The PDK used here is ASAP7 with modified .lib files: the timing, capacitance and power values were changed, while the .lef, .gds and wire RC files are unchanged. All results below are for the modified .lib, and differ from what the original PDK gives.

File: src/rtl/ctrl_tx_paridad_if.sv
// Word handshake plus serial-line outputs of the parity frame transmitter.
// master = word producer / line observer, slave = the transmitter itself.
interface ctrl_tx_paridad_if;
  logic [6:0] data;
  logic       parimpar;
  logic       valido;
  logic       listo;
  logic       tx;
  logic       paridad;
  logic       ocupado;

  modport master (
    output data, parimpar, valido,
    input  listo, tx, paridad, ocupado
  );

  modport slave (
    input  data, parimpar, valido,
    output listo, tx, paridad, ocupado
  );
endinterface

File: src/rtl/ctrl_tx_paridad.sv
// Serial frame transmitter: start, 7 data bits LSB first, parity, stop; each bit held DIV cycles.
// Latency: first start bit one cycle after acceptance; listo low for 10*DIV cycles per frame.
module ctrl_tx_paridad #(
  parameter int DIV = 4
) (
  input  logic                clk,
  input  logic                rst_n,
  ctrl_tx_paridad_if.slave    bus
);

  localparam int            CW       = $clog2(DIV) + 1;
  localparam logic [CW-1:0] CNT_LAST = CW'(DIV - 1);

  typedef enum logic [2:0] {
    S_IDLE,
    S_START,
    S_DATA,
    S_PARIDAD,
    S_STOP
  } state_t;

  state_t        state_q, state_d;
  logic [CW-1:0] cnt_q, cnt_d;
  logic [2:0]    bit_q, bit_d;
  logic [6:0]    shift_q, shift_d;
  logic          par_q, par_d;
  logic          tx_q, tx_d;
  logic          accept;
  logic          last;

  assign accept = bus.valido && (state_q == S_IDLE);
  assign last   = (cnt_q == CNT_LAST);

  always_comb begin
    state_d = state_q;
    cnt_d   = cnt_q;
    bit_d   = bit_q;
    shift_d = shift_q;
    par_d   = par_q;
    tx_d    = 1'b1;

    if (state_q != S_IDLE) begin
      cnt_d = last ? '0 : cnt_q + CW'(1);
    end

    unique case (state_q)
      S_IDLE: begin
        if (accept) begin
          shift_d = bus.data;
          par_d   = (^bus.data) ^ bus.parimpar;
          cnt_d   = '0;
          bit_d   = '0;
          state_d = S_START;
        end
      end
      S_START: begin
        if (last) state_d = S_DATA;
      end
      S_DATA: begin
        if (last) begin
          if (bit_q == 3'd6) begin
            state_d = S_PARIDAD;
          end else begin
            bit_d   = bit_q + 3'd1;
            shift_d = {1'b0, shift_q[6:1]};
          end
        end
      end
      S_PARIDAD: begin
        if (last) state_d = S_STOP;
      end
      S_STOP: begin
        if (last) state_d = S_IDLE;
      end
      default: state_d = S_IDLE;
    endcase

    // tx is registered from the upcoming state so the line never glitches
    case (state_d)
      S_START:   tx_d = 1'b0;
      S_DATA:    tx_d = shift_d[0];
      S_PARIDAD: tx_d = par_d;
      default:   tx_d = 1'b1;
    endcase
  end

  always_ff @(posedge clk or negedge rst_n) begin
    if (!rst_n) begin
      state_q <= S_IDLE;
      cnt_q   <= '0;
      bit_q   <= '0;
      shift_q <= '0;
      par_q   <= 1'b0;
      tx_q    <= 1'b1;
    end else begin
      state_q <= state_d;
      cnt_q   <= cnt_d;
      bit_q   <= bit_d;
      shift_q <= shift_d;
      par_q   <= par_d;
      tx_q    <= tx_d;
    end
  end

  assign bus.listo   = (state_q == S_IDLE);
  assign bus.ocupado = (state_q != S_IDLE);
  assign bus.tx      = tx_q;
  assign bus.paridad = par_q;

endmodule

File: src/flat_wrapper.sv
// flat-port wrapper written by rule: the top's interface ports become plain ports
module ctrl_tx_paridad_flat 
#(
  parameter int DIV = 4
)
  (clk, rst_n, bus_data, bus_parimpar, bus_valido, bus_listo, bus_tx, bus_paridad, bus_ocupado);
  ctrl_tx_paridad_if bus_i ();
  input  logic clk;
  input  logic rst_n;
  input wire logic [$bits(bus_i.data)-1:0] bus_data;
  input wire logic [$bits(bus_i.parimpar)-1:0] bus_parimpar;
  input wire logic [$bits(bus_i.valido)-1:0] bus_valido;
  output wire logic [$bits(bus_i.listo)-1:0] bus_listo;
  output wire logic [$bits(bus_i.tx)-1:0] bus_tx;
  output wire logic [$bits(bus_i.paridad)-1:0] bus_paridad;
  output wire logic [$bits(bus_i.ocupado)-1:0] bus_ocupado;
  assign bus_i.data = bus_data;
  assign bus_i.parimpar = bus_parimpar;
  assign bus_i.valido = bus_valido;
  assign bus_listo = bus_i.listo;
  assign bus_tx = bus_i.tx;
  assign bus_paridad = bus_i.paridad;
  assign bus_ocupado = bus_i.ocupado;
  ctrl_tx_paridad #(.DIV(DIV)) u_core (.clk(clk), .rst_n(rst_n), .bus(bus_i));
endmodule
File: config.mk
export PLATFORM = asap7
export DESIGN_NAME = ctrl_tx_paridad_flat
export DESIGN_NICKNAME = d
export VERILOG_FILES = /design/src/rtl/ctrl_tx_paridad_if.sv /design/src/rtl/ctrl_tx_paridad.sv /design/src/flat_wrapper.sv
export SDC_FILE = /design/constraint.sdc
export NUM_CORES = 1
export LEC_CHECK = 0
export ABC_AREA = 1
export ABC_CLOCK_PERIOD_IN_PS = 238
export BUFFER_PORTS_ARGS = -buffer_cell BUFx4_ASAP7_75t_R
export CORE_MARGIN = 1
export CORE_UTILIZATION = 30
export CORNER = TC
export CTS_CLUSTER_DIAMETER = 15
export CTS_CLUSTER_SIZE = 12
export DETAILED_ROUTE_END_ITERATION = 12
export HOLD_SLACK_MARGIN = 10.0
export SYNTH_ARGS = -nofsm -noshare
export SYNTH_HDL_FRONTEND = slang
export SYNTH_SLANG_ARGS = --single-unit
export TC_NLDM_LIB_FILES = /design/modified/asap7sc7p5t_AO_RVT_TT_nldm_211120.lib /design/modified/asap7sc7p5t_INVBUF_RVT_TT_nldm_220122.lib /design/modified/asap7sc7p5t_OA_RVT_TT_nldm_211120.lib /design/modified/asap7sc7p5t_SIMPLE_RVT_TT_nldm_211120.lib /design/modified/asap7sc7p5t_SEQ_RVT_TT_nldm_220123.lib
File: constraint.sdc
# times in ps, capacitances in fF
create_clock -name clk -period 238 [get_ports clk]
set_input_delay 47.6 -clock clk [delete_from_list [all_inputs] [get_ports clk]]
set_output_delay 47.6 -clock clk [all_outputs]
set_load 2 [all_outputs]
File: asap7_excerpts/config.mk
# Some lines of asap7/config.mk
# The design's config.mk overrides what is set with ?=.
export DONT_USE_CELLS          = *x1p*_ASAP7* *xp*_ASAP7*
export DONT_USE_CELLS          += SDF* ICG*
export MIN_ROUTING_LAYER       ?= M2
export MIN_CLK_ROUTING_LAYER   ?= M4
export MAX_ROUTING_LAYER       ?= M7
File: asap7_excerpts/tech.lef
# Some lines of asap7/lef/asap7_tech_1x_201209.lef
LAYER M2
  TYPE ROUTING ;
  DIRECTION HORIZONTAL ;
  WIDTH 0.018 ;
  PITCH 0.045 0.036 ;
END M2
LAYER M3
  TYPE ROUTING ;
  DIRECTION VERTICAL ;
  PITCH 0.036 ;
  WIDTH 0.018 ;
END M3
LAYER M4
  TYPE ROUTING ;
  DIRECTION HORIZONTAL ;
  PITCH 0.048 ;
  WIDTH 0.024 ;
END M4
LAYER M5
  TYPE ROUTING ;
  DIRECTION VERTICAL ;
  PITCH 0.048 ;
  WIDTH 0.024 ;
END M5
LAYER M6
  TYPE ROUTING ;
  DIRECTION HORIZONTAL ;
  PITCH 0.064 ;
  WIDTH 0.032 ;
END M6
LAYER M7
  TYPE ROUTING ;
  DIRECTION VERTICAL ;
  PITCH 0.064 ;
  WIDTH 0.032 ;
  TYPE ROUTING ;
  DIRECTION VERTICAL ;
END M7
# Some lines of asap7/lef/asap7sc7p5t_28_R_1x_220121a.lef
SITE asap7sc7p5t
  CLASS CORE ;
  SIZE 0.054 BY 0.270 ;
END asap7sc7p5t
File: asap7_excerpts/setRC.tcl
# Some lines of asap7/setRC.tcl
# Resistance in kohm and capacitance in fF, per um of wire. Final timing uses extracted values instead.
set_layer_rc -layer M2 -resistance 4.62311E-02 -capacitance 1.84542E-01
set_layer_rc -layer M3 -resistance 3.63251E-02 -capacitance 1.53955E-01
set_layer_rc -layer M4 -resistance 2.03083E-02 -capacitance 1.89434E-01
set_layer_rc -layer M5 -resistance 1.93005E-02 -capacitance 1.71593E-01
set_layer_rc -layer M6 -resistance 1.18619E-02 -capacitance 1.76146E-01
set_layer_rc -layer M7 -resistance 1.25311E-02 -capacitance 1.47030E-01
set_wire_rc -signal -resistance 3.23151E-02 -capacitance 1.73323E-01
set_wire_rc -clock -resistance 5.13971E-02 -capacitance 1.44549E-01
File: asap7_excerpts/modified/cells.lib
/* modified .lib (not the original values) */
/* An excerpt, not the whole library; the values are the modified ones that the flow read. Cells:
   for some kinds of gate, the type with the most total area after synthesis of the first run. It
   also covers part of the worst setup path after synthesis of the first run. Delay tables are given
   for some arcs of that path, cut to the rows and columns near its slews and loads. Where several
   tables fit an arc's edges, the slowest sets its delay; tables that set no delay on this path are
   left out. Further tables are examples, with their first few index points only. Units and nominal
   conditions, the same in each file, are given once. Everything else is left out. */
/* /design/modified/asap7sc7p5t_AO_RVT_TT_nldm_211120.lib (modified) */
library (asap7sc7p5t_AO_RVT_TT_nldm_211120) {
  delay_model : table_lookup;
  capacitive_load_unit (1,ff);
  leakage_power_unit : "1pW";
  time_unit : "1ps";
  voltage_unit : "1V";
  nom_voltage : 0.7;
  lu_table_template (delay_template_7x7_x1) {
    variable_1 : input_net_transition;
    variable_2 : total_output_net_capacitance;
  }
  cell (AO221x2_ASAP7_75t_R) {
    area : 0.16038;
    leakage_power () {
      value : 146.314;
    }
    pin (Y) {
      direction : output;
      function : "(A1 * A2) + (B1 * B2) + (C)";
      max_capacitance : 92.16;
    }
    pin (A1) {
      direction : input;
      capacitance : 0.476063;
    }
    pin (A2) {
      direction : input;
      capacitance : 0.441505;
    }
    pin (B1) {
      direction : input;
      capacitance : 0.522735;
    }
    pin (B2) {
      direction : input;
      capacitance : 0.489563;
    }
    pin (C) {
      direction : input;
      capacitance : 0.486096;
    }
  }
  cell (AOI21x1_ASAP7_75t_R) {
    area : 0.11664;
    pin (Y) {
      direction : output;
      function : "(!A1 * !B) + (!A2 * !B)";
      max_capacitance : 23.04;
      timing () {
        related_pin : "B";
        timing_sense : negative_unate;
        timing_type : combinational;
        when : "(A1 * !A2)";
        cell_rise (delay_template_7x7_x1) {
          index_1 ("5, 10, 20, 40");
          index_2 ("2.88, 5.76, 11.52");
          values ( \
            "21.1043, 33.6654, 58.648", \
            "22.8612, 35.4217, 60.434", \
            "26.3975, 38.9992, 64.0777", \
            "33.6973, 46.4862, 71.3982" \
          );
        }
      }
    }
    pin (A1) {
      direction : input;
      capacitance : 1.12365;
    }
    pin (A2) {
      direction : input;
      capacitance : 0.972922;
    }
    pin (B) {
      direction : input;
      capacitance : 1.14571;
    }
  }
}
/* /design/modified/asap7sc7p5t_INVBUF_RVT_TT_nldm_220122.lib (modified) */
library (asap7sc7p5t_INVBUF_RVT_TT_nldm_211120) {
  lu_table_template (delay_template_7x7_x1) {
    variable_1 : input_net_transition;
    variable_2 : total_output_net_capacitance;
  }
  cell (BUFx6f_ASAP7_75t_R) {
    area : 0.1458;
    leakage_power () {
      value : 184.172;
    }
    pin (Y) {
      direction : output;
      function : "A";
      max_capacitance : 184.32;
      timing () {
        related_pin : "A";
        timing_sense : positive_unate;
        timing_type : combinational;
        cell_fall (delay_template_7x7_x1) {
          index_1 ("5, 10, 20");
          index_2 ("2.88, 5.76");
          values ( \
            "19.8197, 22.6304", \
            "22.1073, 24.9202", \
            "26.5755, 29.3486" \
          );
        }
      }
    }
    pin (A) {
      direction : input;
      capacitance : 1.09461;
    }
  }
  cell (INVx1_ASAP7_75t_R) {
    area : 0.04374;
    leakage_power () {
      value : 24.5562;
    }
    pin (Y) {
      direction : output;
      function : "!A";
      max_capacitance : 46.08;
      timing () {
        related_pin : "A";
        timing_sense : negative_unate;
        timing_type : combinational;
        cell_fall (delay_template_7x7_x1) {
          index_1 ("40, 80, 160");
          index_2 ("0.72, 1.44");
          values ( \
            "11.544, 15.5057", \
            "15.101, 20.6346", \
            "19.5911, 27.1778" \
          );
        }
      }
    }
    pin (A) {
      direction : input;
      capacitance : 0.644725;
    }
  }
}
/* /design/modified/asap7sc7p5t_OA_RVT_TT_nldm_211120.lib (modified) */
library (asap7sc7p5t_OA_RVT_TT_nldm_211120) {
  lu_table_template (delay_template_7x7_x1) {
    variable_1 : input_net_transition;
    variable_2 : total_output_net_capacitance;
  }
  cell (OA21x2_ASAP7_75t_R) {
    area : 0.10206;
    leakage_power () {
      value : 131.588;
    }
    pin (Y) {
      direction : output;
      function : "(A1 * B) + (A2 * B)";
      max_capacitance : 92.16;
      timing () {
        related_pin : "A1";
        timing_sense : positive_unate;
        timing_type : combinational;
        cell_rise (delay_template_7x7_x1) {
          index_1 ("5, 10");
          index_2 ("1.44, 2.88, 5.76");
          values ( \
            "28.8178, 33.8564, 42.6017", \
            "30.8957, 35.9309, 44.6653" \
          );
        }
      }
    }
    pin (A1) {
      direction : input;
      capacitance : 0.654527;
    }
    pin (A2) {
      direction : input;
      capacitance : 0.690171;
    }
    pin (B) {
      direction : input;
      capacitance : 0.675732;
    }
  }
}
/* /design/modified/asap7sc7p5t_SIMPLE_RVT_TT_nldm_211120.lib (modified) */
library (asap7sc7p5t_SIMPLE_RVT_TT_nldm_211120) {
  lu_table_template (delay_template_7x7_x1) {
    variable_1 : input_net_transition;
    variable_2 : total_output_net_capacitance;
  }
  power_lut_template (power_template_7x7_x1) {
    variable_1 : input_transition_time;
    variable_2 : total_output_net_capacitance;
  }
  cell (AND3x1_ASAP7_75t_R) {
    area : 0.08748;
    leakage_power () {
      value : 66.5016;
    }
    pin (Y) {
      direction : output;
      function : "(A * B * C)";
      max_capacitance : 46.08;
      internal_power () {
        related_pin : "C";
        rise_power (power_template_7x7_x1) {
          index_1 ("5, 10");
          index_2 ("0.72, 1.44, 2.88");
          values ( \
            "0.0836503, 0.0872993, 0.0912212", \
            "0.0808996, 0.0843813, 0.0883268" \
          );
        }
      }
    }
    pin (A) {
      direction : input;
      capacitance : 0.454111;
    }
    pin (B) {
      direction : input;
      capacitance : 0.425822;
    }
    pin (C) {
      direction : input;
      capacitance : 0.425263;
    }
  }
  cell (AND3x2_ASAP7_75t_R) {
    area : 0.10206;
    pin (Y) {
      direction : output;
      function : "(A * B * C)";
      max_capacitance : 92.16;
      timing () {
        related_pin : "A";
        timing_sense : positive_unate;
        timing_type : combinational;
        cell_rise (delay_template_7x7_x1) {
          index_1 ("5, 10");
          index_2 ("1.44, 2.88");
          values ( \
            "21.248, 24.5948", \
            "22.2959, 25.7245" \
          );
        }
      }
    }
    pin (A) {
      direction : input;
      capacitance : 0.454653;
    }
    pin (B) {
      direction : input;
      capacitance : 0.42412;
    }
    pin (C) {
      direction : input;
      capacitance : 0.449768;
    }
  }
  cell (NAND2x1_ASAP7_75t_R) {
    area : 0.08748;
    leakage_power () {
      value : 50.1795;
    }
    pin (Y) {
      direction : output;
      function : "(!A) + (!B)";
      max_capacitance : 46.08;
      timing () {
        related_pin : "B";
        timing_sense : negative_unate;
        timing_type : combinational;
        cell_rise (delay_template_7x7_x1) {
          index_1 ("20, 40");
          index_2 ("0.72, 1.44");
          values ( \
            "17.0348, 21.4783", \
            "22.7532, 28.8157" \
          );
        }
      }
      internal_power () {
        related_pin : "B";
        rise_power (power_template_7x7_x1) {
          index_1 ("5, 10, 20");
          index_2 ("0.72, 1.44, 2.88");
          values ( \
            "0.122154, 0.127013, 0.130949", \
            "0.117348, 0.121155, 0.125559", \
            "0.112594, 0.115491, 0.119879" \
          );
        }
      }
    }
    pin (A) {
      direction : input;
      capacitance : 0.792146;
    }
    pin (B) {
      direction : input;
      capacitance : 0.792265;
    }
  }
  cell (NOR2x1_ASAP7_75t_R) {
    area : 0.08748;
    leakage_power () {
      value : 49.2377;
    }
    pin (Y) {
      direction : output;
      function : "(!A * !B)";
      max_capacitance : 46.08;
      timing () {
        related_pin : "A";
        timing_sense : negative_unate;
        timing_type : combinational;
        cell_rise (delay_template_7x7_x1) {
          index_1 ("5, 10, 20");
          index_2 ("0.72, 1.44, 2.88");
          values ( \
            "13.0096, 16.9424, 24.69", \
            "15.1173, 19.0811, 26.869", \
            "18.4636, 22.8743, 30.704" \
          );
        }
      }
    }
    pin (A) {
      direction : input;
      capacitance : 1.1816;
    }
    pin (B) {
      direction : input;
      capacitance : 1.20027;
    }
  }
  cell (OR2x2_ASAP7_75t_R) {
    area : 0.08748;
    leakage_power () {
      value : 90.1116;
    }
    pin (Y) {
      direction : output;
      function : "(A) + (B)";
      max_capacitance : 92.16;
    }
    pin (A) {
      direction : input;
      capacitance : 0.521919;
    }
    pin (B) {
      direction : input;
      capacitance : 0.536387;
    }
  }
  cell (OR3x1_ASAP7_75t_R) {
    area : 0.08748;
    pin (Y) {
      direction : output;
      function : "(A) + (B) + (C)";
      max_capacitance : 46.08;
      timing () {
        related_pin : "A";
        timing_sense : positive_unate;
        timing_type : combinational;
        cell_rise (delay_template_7x7_x1) {
          index_1 ("10, 20, 40");
          index_2 ("0.72, 1.44");
          values ( \
            "13.3326, 16.0511", \
            "15.8913, 18.6164", \
            "19.2562, 22.0487" \
          );
        }
      }
    }
    pin (A) {
      direction : input;
      capacitance : 0.609254;
    }
    pin (B) {
      direction : input;
      capacitance : 0.569654;
    }
    pin (C) {
      direction : input;
      capacitance : 0.569948;
    }
  }
  cell (TIEHIx1_ASAP7_75t_R) {
    area : 0.04374;
    leakage_power () {
      value : 0.543636;
    }
    pin (H) {
      direction : output;
      function : "1";
    }
  }
}
/* /design/modified/asap7sc7p5t_SEQ_RVT_TT_nldm_220123.lib (modified) */
library (asap7sc7p5t_SEQ_RVT_TT_nldm_220123) {
  lu_table_template (delay_template_7x7) {
    variable_1 : input_net_transition;
    variable_2 : total_output_net_capacitance;
  }
  power_lut_template (passive_power_template_7x1) {
    variable_1 : input_transition_time;
  }
  cell (DFFASRHQNx1_ASAP7_75t_R) {
    area : 0.37908;
    leakage_power () {
      value : 178.904;
    }
    pin (QN) {
      direction : output;
      function : "IQN";
      max_capacitance : 46.08;
      timing () {
        related_pin : "CLK";
        timing_sense : non_unate;
        timing_type : rising_edge;
        cell_fall (delay_template_7x7) {
          index_1 ("5, 10");
          index_2 ("1.44, 2.88");
          values ( \
            "49.9944, 57.8058", \
            "51.4778, 59.293" \
          );
        }
      }
    }
    pin (CLK) {
      direction : input;
      capacitance : 0.486044;
      internal_power () {
        when : "(!D * !RESETN * !SETN * !QN)";
        rise_power (passive_power_template_7x1) {
          index_1 ("5, 10, 20");
          values ( \
            "0.165549, 0.163747, 0.160721" \
          );
        }
      }
    }
    pin (D) {
      direction : input;
      capacitance : 0.589763;
    }
    pin (RESETN) {
      direction : input;
      capacitance : 0.776779;
    }
    pin (SETN) {
      direction : input;
      capacitance : 1.13342;
    }
    ff (IQN,IQNN) {
      clear : "!SETN";
      clocked_on : "CLK";
      next_state : "!D";
      preset : "!RESETN";
    }
  }
}
(results with the modified .lib)
* After elaboration in Yosys (flattened, before gate mapping)
Index checks and enable logic that the tools add are counted.
Word-level totals: register bits 18, input bits 11, logic and storage cells 50
Cells by class: $add $sub $neg 2, eq/ne operators 12, muxes and demuxes 22, bitwise logic cells 1, reductions and logical operators 6
Operators with widths (number):
- 3-bit 2-to-1 mux | 13
- 7-bit 2-to-1 mux | 3
- 3-bit by 2-bit == test with 1-bit output, second input constant | 5
- 3-bit case mux with 5 select lines | 1
- 7-bit case mux with 2 select lines | 1
- 7-bit XOR reduction | 1
- 3-bit by 1-bit adder with 3-bit output, second input constant | 2
- 3-bit by 1-bit == test with 1-bit output, second input constant | 2
- 3-bit == test, second input constant | 2
- 3-bit case mux with 2 select lines | 1
- 2-bit by 1-bit != test with 1-bit output, second input constant | 2
- 4-bit AND reduction | 1
- 3-bit logical NOT | 1
- 1-bit case mux with 3 select lines | 1
- 3-bit nonzero test | 1
- 1-bit 2-to-1 mux | 2
- 2-bit != test, second input constant | 1
- 2-bit nonzero test | 1
- 1-bit logical AND | 1
- 1-bit XOR | 1

* Depth between registers and ports, before layout
Gate-level depths: netlist of the first run.
depth in word-level cells 6, mapped depth 9, mapped depth without buffers 9

* Worst setup path before layout of the first run
No wires, ideal clock.
kind register -> register, from register u_core.state_q[0], to register u_core.bit_q[2], data arrival time 225.3 ps, setup slack -3.5 ps, stages on the path, launching flop included 9, path buffers 1, cell sequence DFFASRHQNx1 > AND2x2 > AND3x1 > BUFx6f > AOI21x1 > INVx1 > NAND2x1 > OR3x1 > AND3x2
Between the ends: word-level cells in the longest chain between the ends 4, elaborated cells between the ends (all ways) 9, classes of those cells 4 x eq/ne; 1 x mux; 4 x reduce/logical
RTL lines:
- start, declared | line ctrl_tx_paridad.sv:22 | state_t state_q, state_d;
- start signal, assigned | line ctrl_tx_paridad.sv:96 | state_q <= state_d;
- 3-bit logical NOT | line ctrl_tx_paridad.sv:31, ctrl_tx_paridad.sv:46
- 1-bit logical AND | line ctrl_tx_paridad.sv:31 | assign accept = bus.valido && (state_q == S_IDLE);
- 2-bit by 1-bit != test with 1-bit output (no source line)
- 4-bit AND reduction (no source line)
- end signal, assigned | line ctrl_tx_paridad.sv:98 | bit_q <= bit_d;
- end, declared | line ctrl_tx_paridad.sv:24 | logic [2:0] bit_q, bit_d;
Parallel ways exist; a longest one is shown, timed or not. A chain may end at the register's enable or synchronous reset.

* Final worst setup path of the first run
from register u_core.state_q[1], to register u_core.bit_q[2]
The elaborated chain is that of the path after synthesis.

* Use of the excerpt's cells after synthesis of the first run
Instances and area:
- DFFASRHQNx1 | number 18, area 6.823 sq um
- NAND2x1 | number 23, area 2.012 sq um
- AND3x1 | number 18, area 1.575 sq um
- INVx1 | number 28, area 1.225 sq um
- AO221x2 | number 5, area 0.802 sq um
- AOI21x1 | number 5, area 0.583 sq um
- OR2x2 | number 4, area 0.350 sq um
- OR3x1 | number 3, area 0.262 sq um
- OA21x2 | number 2, area 0.204 sq um
- BUFx6f | number 1, area 0.146 sq um
- AND3x2 | number 1, area 0.102 sq um
- NOR2x1 | number 1, area 0.087 sq um
- TIEHIx1 | number 1, area 0.044 sq um
- other types (8) | number 22, area 2.056 sq um
- total | number 132, area 16.271 sq um

* Worst setup path after synthesis of the first run, arc by arc
No wires, ideal clock.
Launch: kind register -> register, launch clock arrival 0.0 ps
Arc by arc:
- DFFASRHQNx1 | pins CLK->QN, edges rise->fall, slew at the input 0.0 ps, output load 2.30 fF, cell delay 53.2 ps, arrival at the output 53.2 ps
- AND2x2 | pins B->Y, edges fall->fall, slew at the input 29.2 ps, output load 0.45 fF, cell delay 19.9 ps, arrival at the output 73.1 ps
- AND3x1 | pins A->Y, edges fall->fall, slew at the input 5.7 ps, output load 1.09 fF, cell delay 12.2 ps, arrival at the output 85.3 ps
- BUFx6f | pins A->Y, edges fall->fall, slew at the input 8.9 ps, output load 4.61 fF, cell delay 23.3 ps, arrival at the output 108.6 ps
- AOI21x1 | pins B->Y, edges fall->rise, slew at the input 12.4 ps, output load 7.21 fF, cell delay 42.6 ps, arrival at the output 151.1 ps
- INVx1 | pins A->Y, edges rise->fall, slew at the input 76.1 ps, output load 1.35 fF, cell delay 19.4 ps, arrival at the output 170.6 ps
- NAND2x1 | pins B->Y, edges fall->rise, slew at the input 22.1 ps, output load 1.06 fF, cell delay 19.8 ps, arrival at the output 190.4 ps
- OR3x1 | pins A->Y, edges rise->rise, slew at the input 22.1 ps, output load 0.45 fF, cell delay 15.2 ps, arrival at the output 205.6 ps
- AND3x2 | pins A->Y, edges rise->rise, slew at the input 7.1 ps, output load 0.59 fF, cell delay 19.7 ps, arrival at the output 225.3 ps
End of the path: data arrival time 225.3 ps, data required time 221.9 ps, setup slack -3.5 ps

(results with the modified .lib)
==> impl_metrics.py, run 1 <==
metrics = {
    "sta": {
        "skew_ps": 4.86,
        "final_hold_viol_count": 0,
        "tightest_slew_ps": 60.8,
        "fin_ws_ps": -8.05,
        "relSlewSlack_pct": 81.0,
        "fin_crit_ps": 246,
        "rsz0062_at_grt": "true",
        "period_share_pct": 103,
        "fmax_ghz": 4.06,
        "slew_violations": 0,
        "setup-violations-final": 7,
    },
    "clock_network": {
        "root_buffer": "BUFx2",
        "cts_tree": "done",
        "cts.clk_slew.worst_paths_ps": 37,
        "cts_buffer_depth": 2,
        "htreeDepth": 1,
        "cts_buffers": 3,
        "clkLatencyLatePin_ps": 56,
        "cts.sinks": 18,
    },
    "place": {
        "place_area_sq_um": 20.3,
        "globalplace.congestion": 0.488,
        "dp_slack_ps": -7.28,
        "port_buffers": 14,
        "hpwl_microns": 243,
    },
    "global_routing": {
        "use_m3_pct": 10.1,
        "grt_first_pass_wirelength_microns": 533,
        "grt-ovfl-total": 0,
        "top_usage_layer": "M3",
        "grtUsagem2_pct": 9.98,
        "m4_usage_pct": 1.45,
        "grt_start_max_net_pins": 19,
        "grt_use_total_pct": 4.66,
        "grt_pass1_vias": 1231,
    },
    "synth": {
        "yosys_warnings": 1,
        "syn_area_per_cell_sq_um": 0.123,
        "synth_largest_area_cell": "DFFASRHQNx1",
        "ys.flop_type": "DFFASRHQNx1",
        "syn_area_sq_um": 16.3,
        "ys_top_cells_by_area": "DFFASRHQNx1, NAND2x1, AND3x1",
        "synth_top_area_share_pct": 41.9,
        "async_flop_share_pct": 100,
        "yosysUniqueCellTypes": 21,
        "synth_seq_area_share_pct": 41.9,
        "syn-instance-count": 132,
        "yosysMostFrequentCell": "INVx1",
        "synth-seq-cells": 18,
        "netlist_top_cells_count": "INVx1, NAND2x1, AND3x1, DFFASRHQNx1, AND2x2",
    },
    "critical_path": {
        "worstPathMaxFanout": 5,
        "max_stage_delay_ps": 59,
        "worstSetupPathType": "reg -> reg",
        "crit_arrival_ps": 289,
        "slowest_stage": "DFFASRHQNx1",
        "end_kind": "register",
        "crit_required_ps": 281,
        "crit_chain": "BUFx3, INVx1, AND3x1, AND2x2, AOI21x1, OR3x1, AND2x2, INVx1, AND3x2",
        "r2r_start": "u_core.state_q[1]",
        "critPathLaunchType": "register",
        "crit_start": "u_core.state_q[1]",
        "reg2reg_depth": 9,
    },
    "layout": {
        "fill_cells": 268,
        "fin_nets": 188,
        "synthToLayoutAreaGrowth_pct": 29.6,
        "num_antenna_cells": 0,
        "final_cell_area_sq_um": 21.1,
        "final_util_pct": 41.2,
        "drive_gt1_share_pct": 33.7,
    },
    "status": {
        "status": "finished, violations left",
        "violations": "negative setup slack",
    },
    "floorplanning": {
        "io-pin-count": 15,
        "dieArea_sq_um": 87.7,
        "dieWidth_microns": 9.36,
        "die-height_microns": 9.36,
        "core_sq_um": 51.2,
        "initial_utilization_pct": 31.8,
        "num_rows": 26,
    },
    "route": {
        "wl_m3_microns": 155,
        "drc": 0,
        "ant_nets": 0,
        "firstDrtPassIters": 3,
        "first_iter_violations": 18,
        "wl_m4_microns": 22,
        "wl_per_cell_microns": 1.33,
        "wl_microns": 302,
        "via_per_inst": 5.18,
        "num_vias": 1175,
        "wl_m2_microns": 121,
    },
    "power": {
        "cellPowerDensity_nw_per_um2": 20100,
        "peakVddDrop_uv": 3690,
        "p_leak_nw": 8.29,
    },
    "job": {
        "drv_cap": 0,
    },
    "hold_path": {
        "hold_path_class": "in -> async",
    },
}
[worst paths after layout]
check,endpoint,slack (ps)
setup reg to reg,u_core.bit_q[2],-8
hold reg to reg,u_core.cnt_q[2],56
hold / removal,u_core.state_q[2],24
max in group asynchronous,u_core.bus.tx,175
setup / recovery,u_core.bit_q[2],-8
min in group clk,u_core.shift_q[0],41
[cells in the final DEF (no fill, tap or decap)]
cell type and instances:
AND3x2 2, INVx3 1, AND3x4 1, INVx2 1
AND2x2 14, AO32x1 1, BUFx3 10, BUFx2 4
OAI21x1 1, BUFx4 13, AO21x1 2, AOI21x1 5
INVx1 27, OR3x1 3, TIEHIx1 18, OA21x2 2
AO221x2 5, BUFx4f 1, NOR2x1 1, AOI22x1 1
NAND2x1 23, NAND2x2 1, OR2x2 4, AND3x1 16
DFFASRHQNx1 18
[stage by stage]
| step | TNS (ps) | std cells | power, W | hold WS (ps) |
|---|---|---|---|---|
| finish | -38.6 | 227 | 0.000423 | 24.1 |
| global route | -109 | 227 | 0.000447 | 23.4 |
| CTS | -58.2 | 226 | 0.000420 | 24.1 |
| detailed placement | -7.28 | 219 | 0.000369 | 58.7 |
| global placement | -6.30 | 219 | 0.000364 | 58.6 |
| floorplan | -4.29 | 149 | 0.000313 | 24.7 |
[cells by family after synthesis]
logic type / count (synthesis) / share of synthesized area, %
buffers and inverters: 31 / 9.23
flip-flops: 18 / 41.9
AO/OA/AOI/OAI: 17 / 13.2
other: 1 / 0.269
AND/OR/NAND/NOR: 65 / 35.4
[worst max-delay path, delay by kind of cell, from the launching register on]
family	cells	cell delay, ps
simple gates	5	107
flops	1	59
buf+inv	3	46
compound gates	1	21
[per-layer routing]
layer	up-vias	share of wire, %
M7	-	0
M1	484	-
M6	0	0
M4	6	7.3
M5	0	0.99
M3	47	51
M2	638	40
[repair_timing]
item | in CTS | in global routing
resized for setup | 3 | 3
endpoints found under the hold margin | 17 | 0
gates cloned | 0 | 0
hold buffers | 1 | 0
setup buffers | 3 | 1
pin swaps | 1 | 1
endpoints found under the setup margin | 2 | 11
[where the power goes]
| part | total [W] | internal, W | switching [W] |
|---|---|---|---|
| Combinational | 0.000277 | 0.000129 | 0.000148 |
| Sequential | 0.000109 | 0.0000887 | 0.0000203 |
| Clock | 0.0000369 | 0.0000111 | 0.0000257 |
| Total | 0.000423 | 0.000229 | 0.000194 |
[registers in the layout (all words and copies together) (netlist names)]
register / flops
u_core.cnt_q: 3
u_core.bus.paridad: 1
u_core.bit_q: 3
u_core.shift_q: 7
u_core.bus.tx: 1
u_core.state_q: 3
[cell type report]
class	instances	area, sq um	area share, %
Tie cell	18	0.787	3.73
Multi-Input combinational cell	82	8.03	38.1
Timing Repair Buffer	25	2.39	11.3
Clock buffer	3	0.219	1.04
Tap cell	52	1.52	7.19
Inverter	29	1.31	6.22
Sequential cell	18	6.82	32.4
Note: power is estimated with default switching activity, not from simulation.
==> run 2: changes to the inputs <==
--- a/config.mk
+++ b/config.mk
@@ -9,12 +9,13 @@
 export ABC_CLOCK_PERIOD_IN_PS = 238
 export BUFFER_PORTS_ARGS = -buffer_cell BUFx4_ASAP7_75t_R
 export CORE_MARGIN = 1
-export CORE_UTILIZATION = 30
+export CORE_UTILIZATION = 50
 export CORNER = TC
 export CTS_CLUSTER_DIAMETER = 15
 export CTS_CLUSTER_SIZE = 12
 export DETAILED_ROUTE_END_ITERATION = 12
 export HOLD_SLACK_MARGIN = 10.0
+export PLACE_DENSITY = 0.74
 export SYNTH_ARGS = -nofsm -noshare
 export SYNTH_HDL_FRONTEND = slang
 export SYNTH_SLANG_ARGS = --single-unit
(results with the modified .lib)
==> run 2 against run 1 <==
  * The flow still finishes with violations (negative setup slack)
  * Clock power is 25% higher
  * Clock skew is 0.31 ps lower
  * Final area is 1.9% higher
  * Worst setup slack worse by 5.4 ps
  * Critical path depth shrank 3
  * Highest routed layer unchanged
==> impl_metrics.py, run 2 (synthesis gave the netlist of run 1 again) <==
metrics = {
    "route": {
        "num_vias": 1214,
        "first_iter_violations": 22,
        "wl_per_cell_microns": 1.36,
        "ant_nets": 0,
        "via_per_inst": 5.47,
        "firstDrtPassIters": 3,
        "wl_m4_microns": 25,
        "drc": 0,
        "wl_microns": 303,
        "wl_m3_microns": 171,
        "wl_m2_microns": 98,
        "highest_layer": "M5",
    },
    "clock_network": {
        "clkLatencyLatePin_ps": 57,
        "cts.clk_slew.worst_paths_ps": 41,
        "root_buffer": "BUFx2",
        "cts_buffers": 3,
        "htreeDepth": 1,
        "cts.sinks": 18,
        "cts_buffer_depth": 2,
        "cts_tree": "done",
    },
    "place": {
        "globalplace.congestion": 0.473,
        "port_buffers": 14,
        "dp_slack_ps": -5.56,
        "hpwl_microns": 232,
        "place_area_sq_um": 19.9,
    },
    "sta": {
        "tightest_slew_ps": 59.4,
        "period_share_pct": 106,
        "rsz0062_at_grt": "true",
        "final.setup.tns_ps": -84.9,
        "skew_ps": 4.55,
        "fin_crit_ps": 251,
        "slew_violations": 0,
        "final_hold_viol_count": 0,
        "relSlewSlack_pct": 81.5,
        "fmax_ghz": 3.98,
        "setup-violations-final": 8,
        "fin_ws_ps": -13.5,
    },
    "layout": {
        "final_util_pct": 70.1,
        "largest_register_ffs": 7,
        "drive_gt1_share_pct": 36.8,
        "final_cell_area_sq_um": 21.5,
        "final_cell_mix": "INVx1, NAND2x1, DFFASRHQNx1, TIEHIx1",
        "num_antenna_cells": 0,
        "top_register": "u_core.shift_q",
        "mostFrequentLayoutCell": "INVx1",
        "synthToLayoutAreaGrowth_pct": 32.0,
        "fin_nets": 194,
    },
    "floorplanning": {
        "io-pin-count": 15,
        "initial_utilization_pct": 53.1,
        "core_sq_um": 30.6,
        "num_rows": 20,
        "dieWidth_microns": 7.70,
        "die-height_microns": 7.70,
        "dieArea_sq_um": 59.4,
    },
    "power": {
        "cellPowerDensity_nw_per_um2": 21600,
        "peakVddDrop_uv": 10500,
        "p_leak_nw": 8.77,
    },
    "critical_path": {
        "cp.buffers_inverters": 2,
        "crit_family": "buffers and inverters",
        "slowest_stage": "DFFASRHQNx1",
        "critPathLaunchType": "register",
        "worstPathMaxFanout": 6,
        "end_kind": "register",
        "crit_required_ps": 280,
        "cpMostUsedCell": "BUFx3",
        "crit_arrival_ps": 294,
        "max_stage_delay_ps": 64,
        "crit_chain": "BUFx3, AND3x1, AND2x2, AOI21x1, BUFx3, AO221x2",
        "worstSetupPathType": "reg -> reg",
    },
    "global_routing": {
        "grt_pass1_vias": 1230,
        "grt-ovfl-total": 0,
        "grt_first_pass_wirelength_microns": 503,
        "grt_start_max_net_pins": 19,
        "grt_use_total_pct": 6.59,
    },
    "status": {
        "status": "finished, violations left",
        "violations": "negative setup slack",
    },
    "hold_path": {
        "hold_path_class": "in -> async",
    },
    "job": {
        "drv_cap": 0,
    },
}
## run 2: layer usage
metal / vias up / global-route usage (%)
M6: 0 / 0
M2: 653 / 12.7
M5: 0 / 1.79
M1: 497 / -
M4: 8 / 1.61
M3: 56 / 15.5
M7: - / 0
## run 2: path summary, 6_finish.rpt
| kind | start | to | slack, ps | cells after the start |
|---|---|---|---|---|
| setup reg to reg | u_core.state_q[0] | u_core.shift_q[2] | -13 | 6 |
| min in group clk | bus_valido | u_core.shift_q[6] | 36 | 4 |
| max in group asynchronous | rst_n | u_core.bus.tx | 179 | 2 |
| hold reg to reg | u_core.cnt_q[2] | u_core.cnt_q[2] | 56 | 2 |
| setup / recovery | u_core.state_q[0] | u_core.shift_q[2] | -13 | 6 |
| hold / removal | rst_n | u_core.cnt_q[0] | 21 | 2 |
## run 2: repair_timing
action	in CTS	in global routing
endpoints found under the hold margin	17	0
setup endpoints to repair	2	12
hold buffers	1	0
resized for setup	6	5
cloned	0	0
pin swaps	4	1
setup buffers	7	3
## run 2: report_power, final
group          internal (W)  switching, W
clock network     0.0000175     0.0000285
registers         0.0000886     0.0000205
logic              0.000151      0.000158
total              0.000257      0.000207
## run 2: metrics by stage
step | std cells | hold WS (ps) | total power (W)
6_report | 222 | 21.0 | 0.000464
5_1_grt | 222 | 19.3 | 0.000482
3_3_place_gp | 207 | 58.3 | 0.000362
2_1_floorplan | 149 | 24.7 | 0.000313
4_1_cts | 219 | 21.4 | 0.000444
3_5_place_dp | 207 | 57.8 | 0.000368
## run 2: final cells by class
type / count / area [sq um]
fillers: 166 / 9.14
multi-input cells: 82 / 8.03
flip-flops and latches: 18 / 6.82
repair buffers: 31 / 2.99
inverters: 29 / 1.34
well taps: 40 / 1.17
tie cells: 18 / 0.787
clock buffers: 4 / 0.335
==> run 3: changes to the inputs <==
--- a/config.mk
+++ b/config.mk
@@ -14,6 +14,7 @@
 export CTS_CLUSTER_DIAMETER = 15
 export CTS_CLUSTER_SIZE = 12
 export DETAILED_ROUTE_END_ITERATION = 12
+export GPL_TIMING_DRIVEN = 0
 export HOLD_SLACK_MARGIN = 10.0
 export PLACE_DENSITY = 0.74
 export SYNTH_ARGS = -nofsm -noshare
(results with the modified .lib)
==> run 3 against run 2 <==
  * The flow still finishes with violations (negative setup slack)
  * Critical path depth rose by 2
  * Power decreased by 1.9%
  * Wire length decreased by 3.3%
  * Via count rose by 1.2%
  * Maximum frequency is essentially flat
  * Cell count fell by 1.8%
  * Combinational power shrank 4%
  * Worst setup slack got worse by 0.21 ps
  * Clock-buffer cell count unchanged
  * Clock power rose by 2%
  * Final area fell by 1.5%
==> impl_metrics.py, run 3 (synthesis gave the netlist of run 1 again) <==
metrics = {
    "status": {
        "status": "finished, violations left",
        "violations": "negative setup slack",
    },
    "route": {
        "num_vias": 1228,
        "wl_per_cell_microns": 1.34,
        "firstDrtPassIters": 3,
        "first_iter_violations": 52,
        "via_per_inst": 5.63,
        "ant_nets": 0,
        "wl_microns": 293,
        "drc": 0,
    },
    "floorplanning": {
        "core_sq_um": 30.6,
        "dieWidth_microns": 7.70,
        "initial_utilization_pct": 53.1,
        "io-pin-count": 15,
        "num_rows": 20,
        "dieArea_sq_um": 59.4,
        "die-height_microns": 7.70,
    },
    "layout": {
        "fill_cells": 172,
        "synthToLayoutAreaGrowth_pct": 30.0,
        "num_antenna_cells": 0,
        "fin_nets": 190,
        "drive_gt1_share_pct": 35.4,
        "largest_register_ffs": 7,
        "final_cell_mix": "INVx1, NAND2x1, DFFASRHQNx1, TIEHIx1, AND3x1",
        "final_util_pct": 69.1,
        "top_register": "u_core.shift_q",
        "stdcell_count": 218,
        "mostFrequentLayoutCell": "INVx1",
    },
    "sta": {
        "slew_violations": 0,
        "fin_ws_ps": -13.7,
        "period_share_pct": 106,
        "fmax_ghz": 3.97,
        "final_hold_viol_count": 0,
        "final.setup.tns_ps": -67.3,
        "rsz0062_at_grt": "true",
        "skew_ps": 4.36,
        "relSlewSlack_pct": 79.0,
        "fin_crit_ps": 252,
        "tightest_slew_ps": 67.2,
        "whs_ps": 20.4,
        "setup-violations-final": 8,
    },
    "global_routing": {
        "grt_first_pass_wirelength_microns": 490,
        "grt_start_max_net_pins": 19,
        "grt_pass1_vias": 1151,
        "grt-ovfl-total": 0,
        "grt_use_total_pct": 6.45,
    },
    "critical_path": {
        "crit_chain": "BUFx3, AND3x1, AND2x2, AOI21x1, INVx1, BUFx3, AO21x1, AND3x1",
        "crit_arrival_ps": 301,
        "reg2reg_depth": 8,
        "worstPathMaxFanout": 6,
        "r2r_start": "u_core.state_q[0]",
        "r2r_slack_ps": -14,
        "crit_required_ps": 287,
        "slowest_stage": "DFFASRHQNx1",
        "worstSetupPathType": "reg -> reg",
        "cp.buffers_inverters": 3,
        "end_kind": "register",
        "crit_family": "buffers and inverters",
        "max_stage_delay_ps": 63,
        "r2r_end": "u_core.bit_q[1]",
        "critPathLaunchType": "register",
    },
    "clock_network": {
        "cts.sinks": 18,
        "cts_tree": "done",
        "root_buffer": "BUFx2",
        "htreeDepth": 1,
        "cts.clk_slew.worst_paths_ps": 42,
        "clkLatencyLatePin_ps": 58,
        "cts_buffer_depth": 2,
        "cts_buffers": 3,
    },
    "power": {
        "p_leak_nw": 8.65,
        "p_sw_share_pct": 44.8,
        "sequentialPowerShare_pct": 24.4,
        "cellPowerDensity_nw_per_um2": 21500,
        "power_w": 0.000455,
        "clkPwrFrac_pct": 10.3,
        "switching_power_w": 0.000204,
        "power.internal_w": 0.000251,
        "peakVddDrop_uv": 9860,
        "comb_power_share_pct": 65.3,
    },
    "hold_path": {
        "hold_path_class": "in -> async",
    },
    "place": {
        "port_buffers": 14,
        "dp.cells": 203,
        "hpwl_microns": 206,
        "globalplace.congestion": 0.468,
    },
    "job": {
        "drv_cap": 0,
    },
}
run 3: worst reg2reg max path, delay by kind of cell, from the launching register on:
family                 cells  stage delay, ps
AOI/OAI and AO/OA          2              47
buffers and inverters      3              75
DFF                        1              63
and+or+nand+nor            3              58
run 3: per-stage QoR:
stage                     worst slack [ps]  instance area (sq um)
after CTS                            -14.3                   20.7
after global routing                 -23.4                   21.2
after detailed placement             -31.9                   19.6
final                                -13.7                   21.2
after floorplan                      -2.90                   17.0
after global placement               -26.1                   19.6
run 3: area by class of cell:
type / count / area, sq um / area share [%]
Sequential cell: 18 / 6.82 / 32.3
Tap cell: 40 / 1.17 / 5.51
Timing Repair Buffer: 27 / 2.67 / 12.6
Multi-Input combinational cell: 82 / 8.03 / 38.0
Inverter: 29 / 1.34 / 6.34
Clock buffer: 4 / 0.335 / 1.59
Tie cell: 18 / 0.787 / 3.72
run 3: power by group through the flow:
stage                      Clock, W  Combinational (W)  Sequential (W)
after floorplan                   0           0.000203        0.000110
after global routing      0.0000503           0.000313        0.000113
after detailed placement          0           0.000247        0.000113
after CTS                 0.0000476           0.000275        0.000110
after global placement            0           0.000242        0.000112
final                     0.0000470           0.000297        0.000111
run 3: worst max path at each step:
stage / end / cells past startpoint / start / slack [ps]
after global placement: u_core.bit_q[2] / 8 / bus_valido / -26
final: u_core.bit_q[1] / 8 / u_core.state_q[0] / -14
after detailed placement: u_core.bit_q[2] / 8 / bus_valido / -32
after floorplan: u_core.bit_q[2] / 8 / u_core.state_q[0] / -3
after global routing: u_core.bit_q[1] / 8 / u_core.state_q[0] / -23
after CTS: u_core.bit_q[2] / 8 / u_core.state_q[0] / -14
run 3: per-layer routing:
layer	up-vias	wire length (microns)	part of all wire, %	GRT usage [%]
M1	489	-	-	-
M5	0	9	3.1	2.65
M6	0	0	0	0
M2	674	109	37	14.1
M3	54	146	50	12.9
M4	11	28	9.6	1.82
M7	-	0	0	0
run 3: repair_timing:
item,in CTS,in global routing
hold buffers,1,0
setup buffers,8,4
gates resized for setup,5,5
gates cloned,0,0
pin swaps,5,3
endpoints found under the setup margin,6,11
endpoints found under the hold margin,18,0
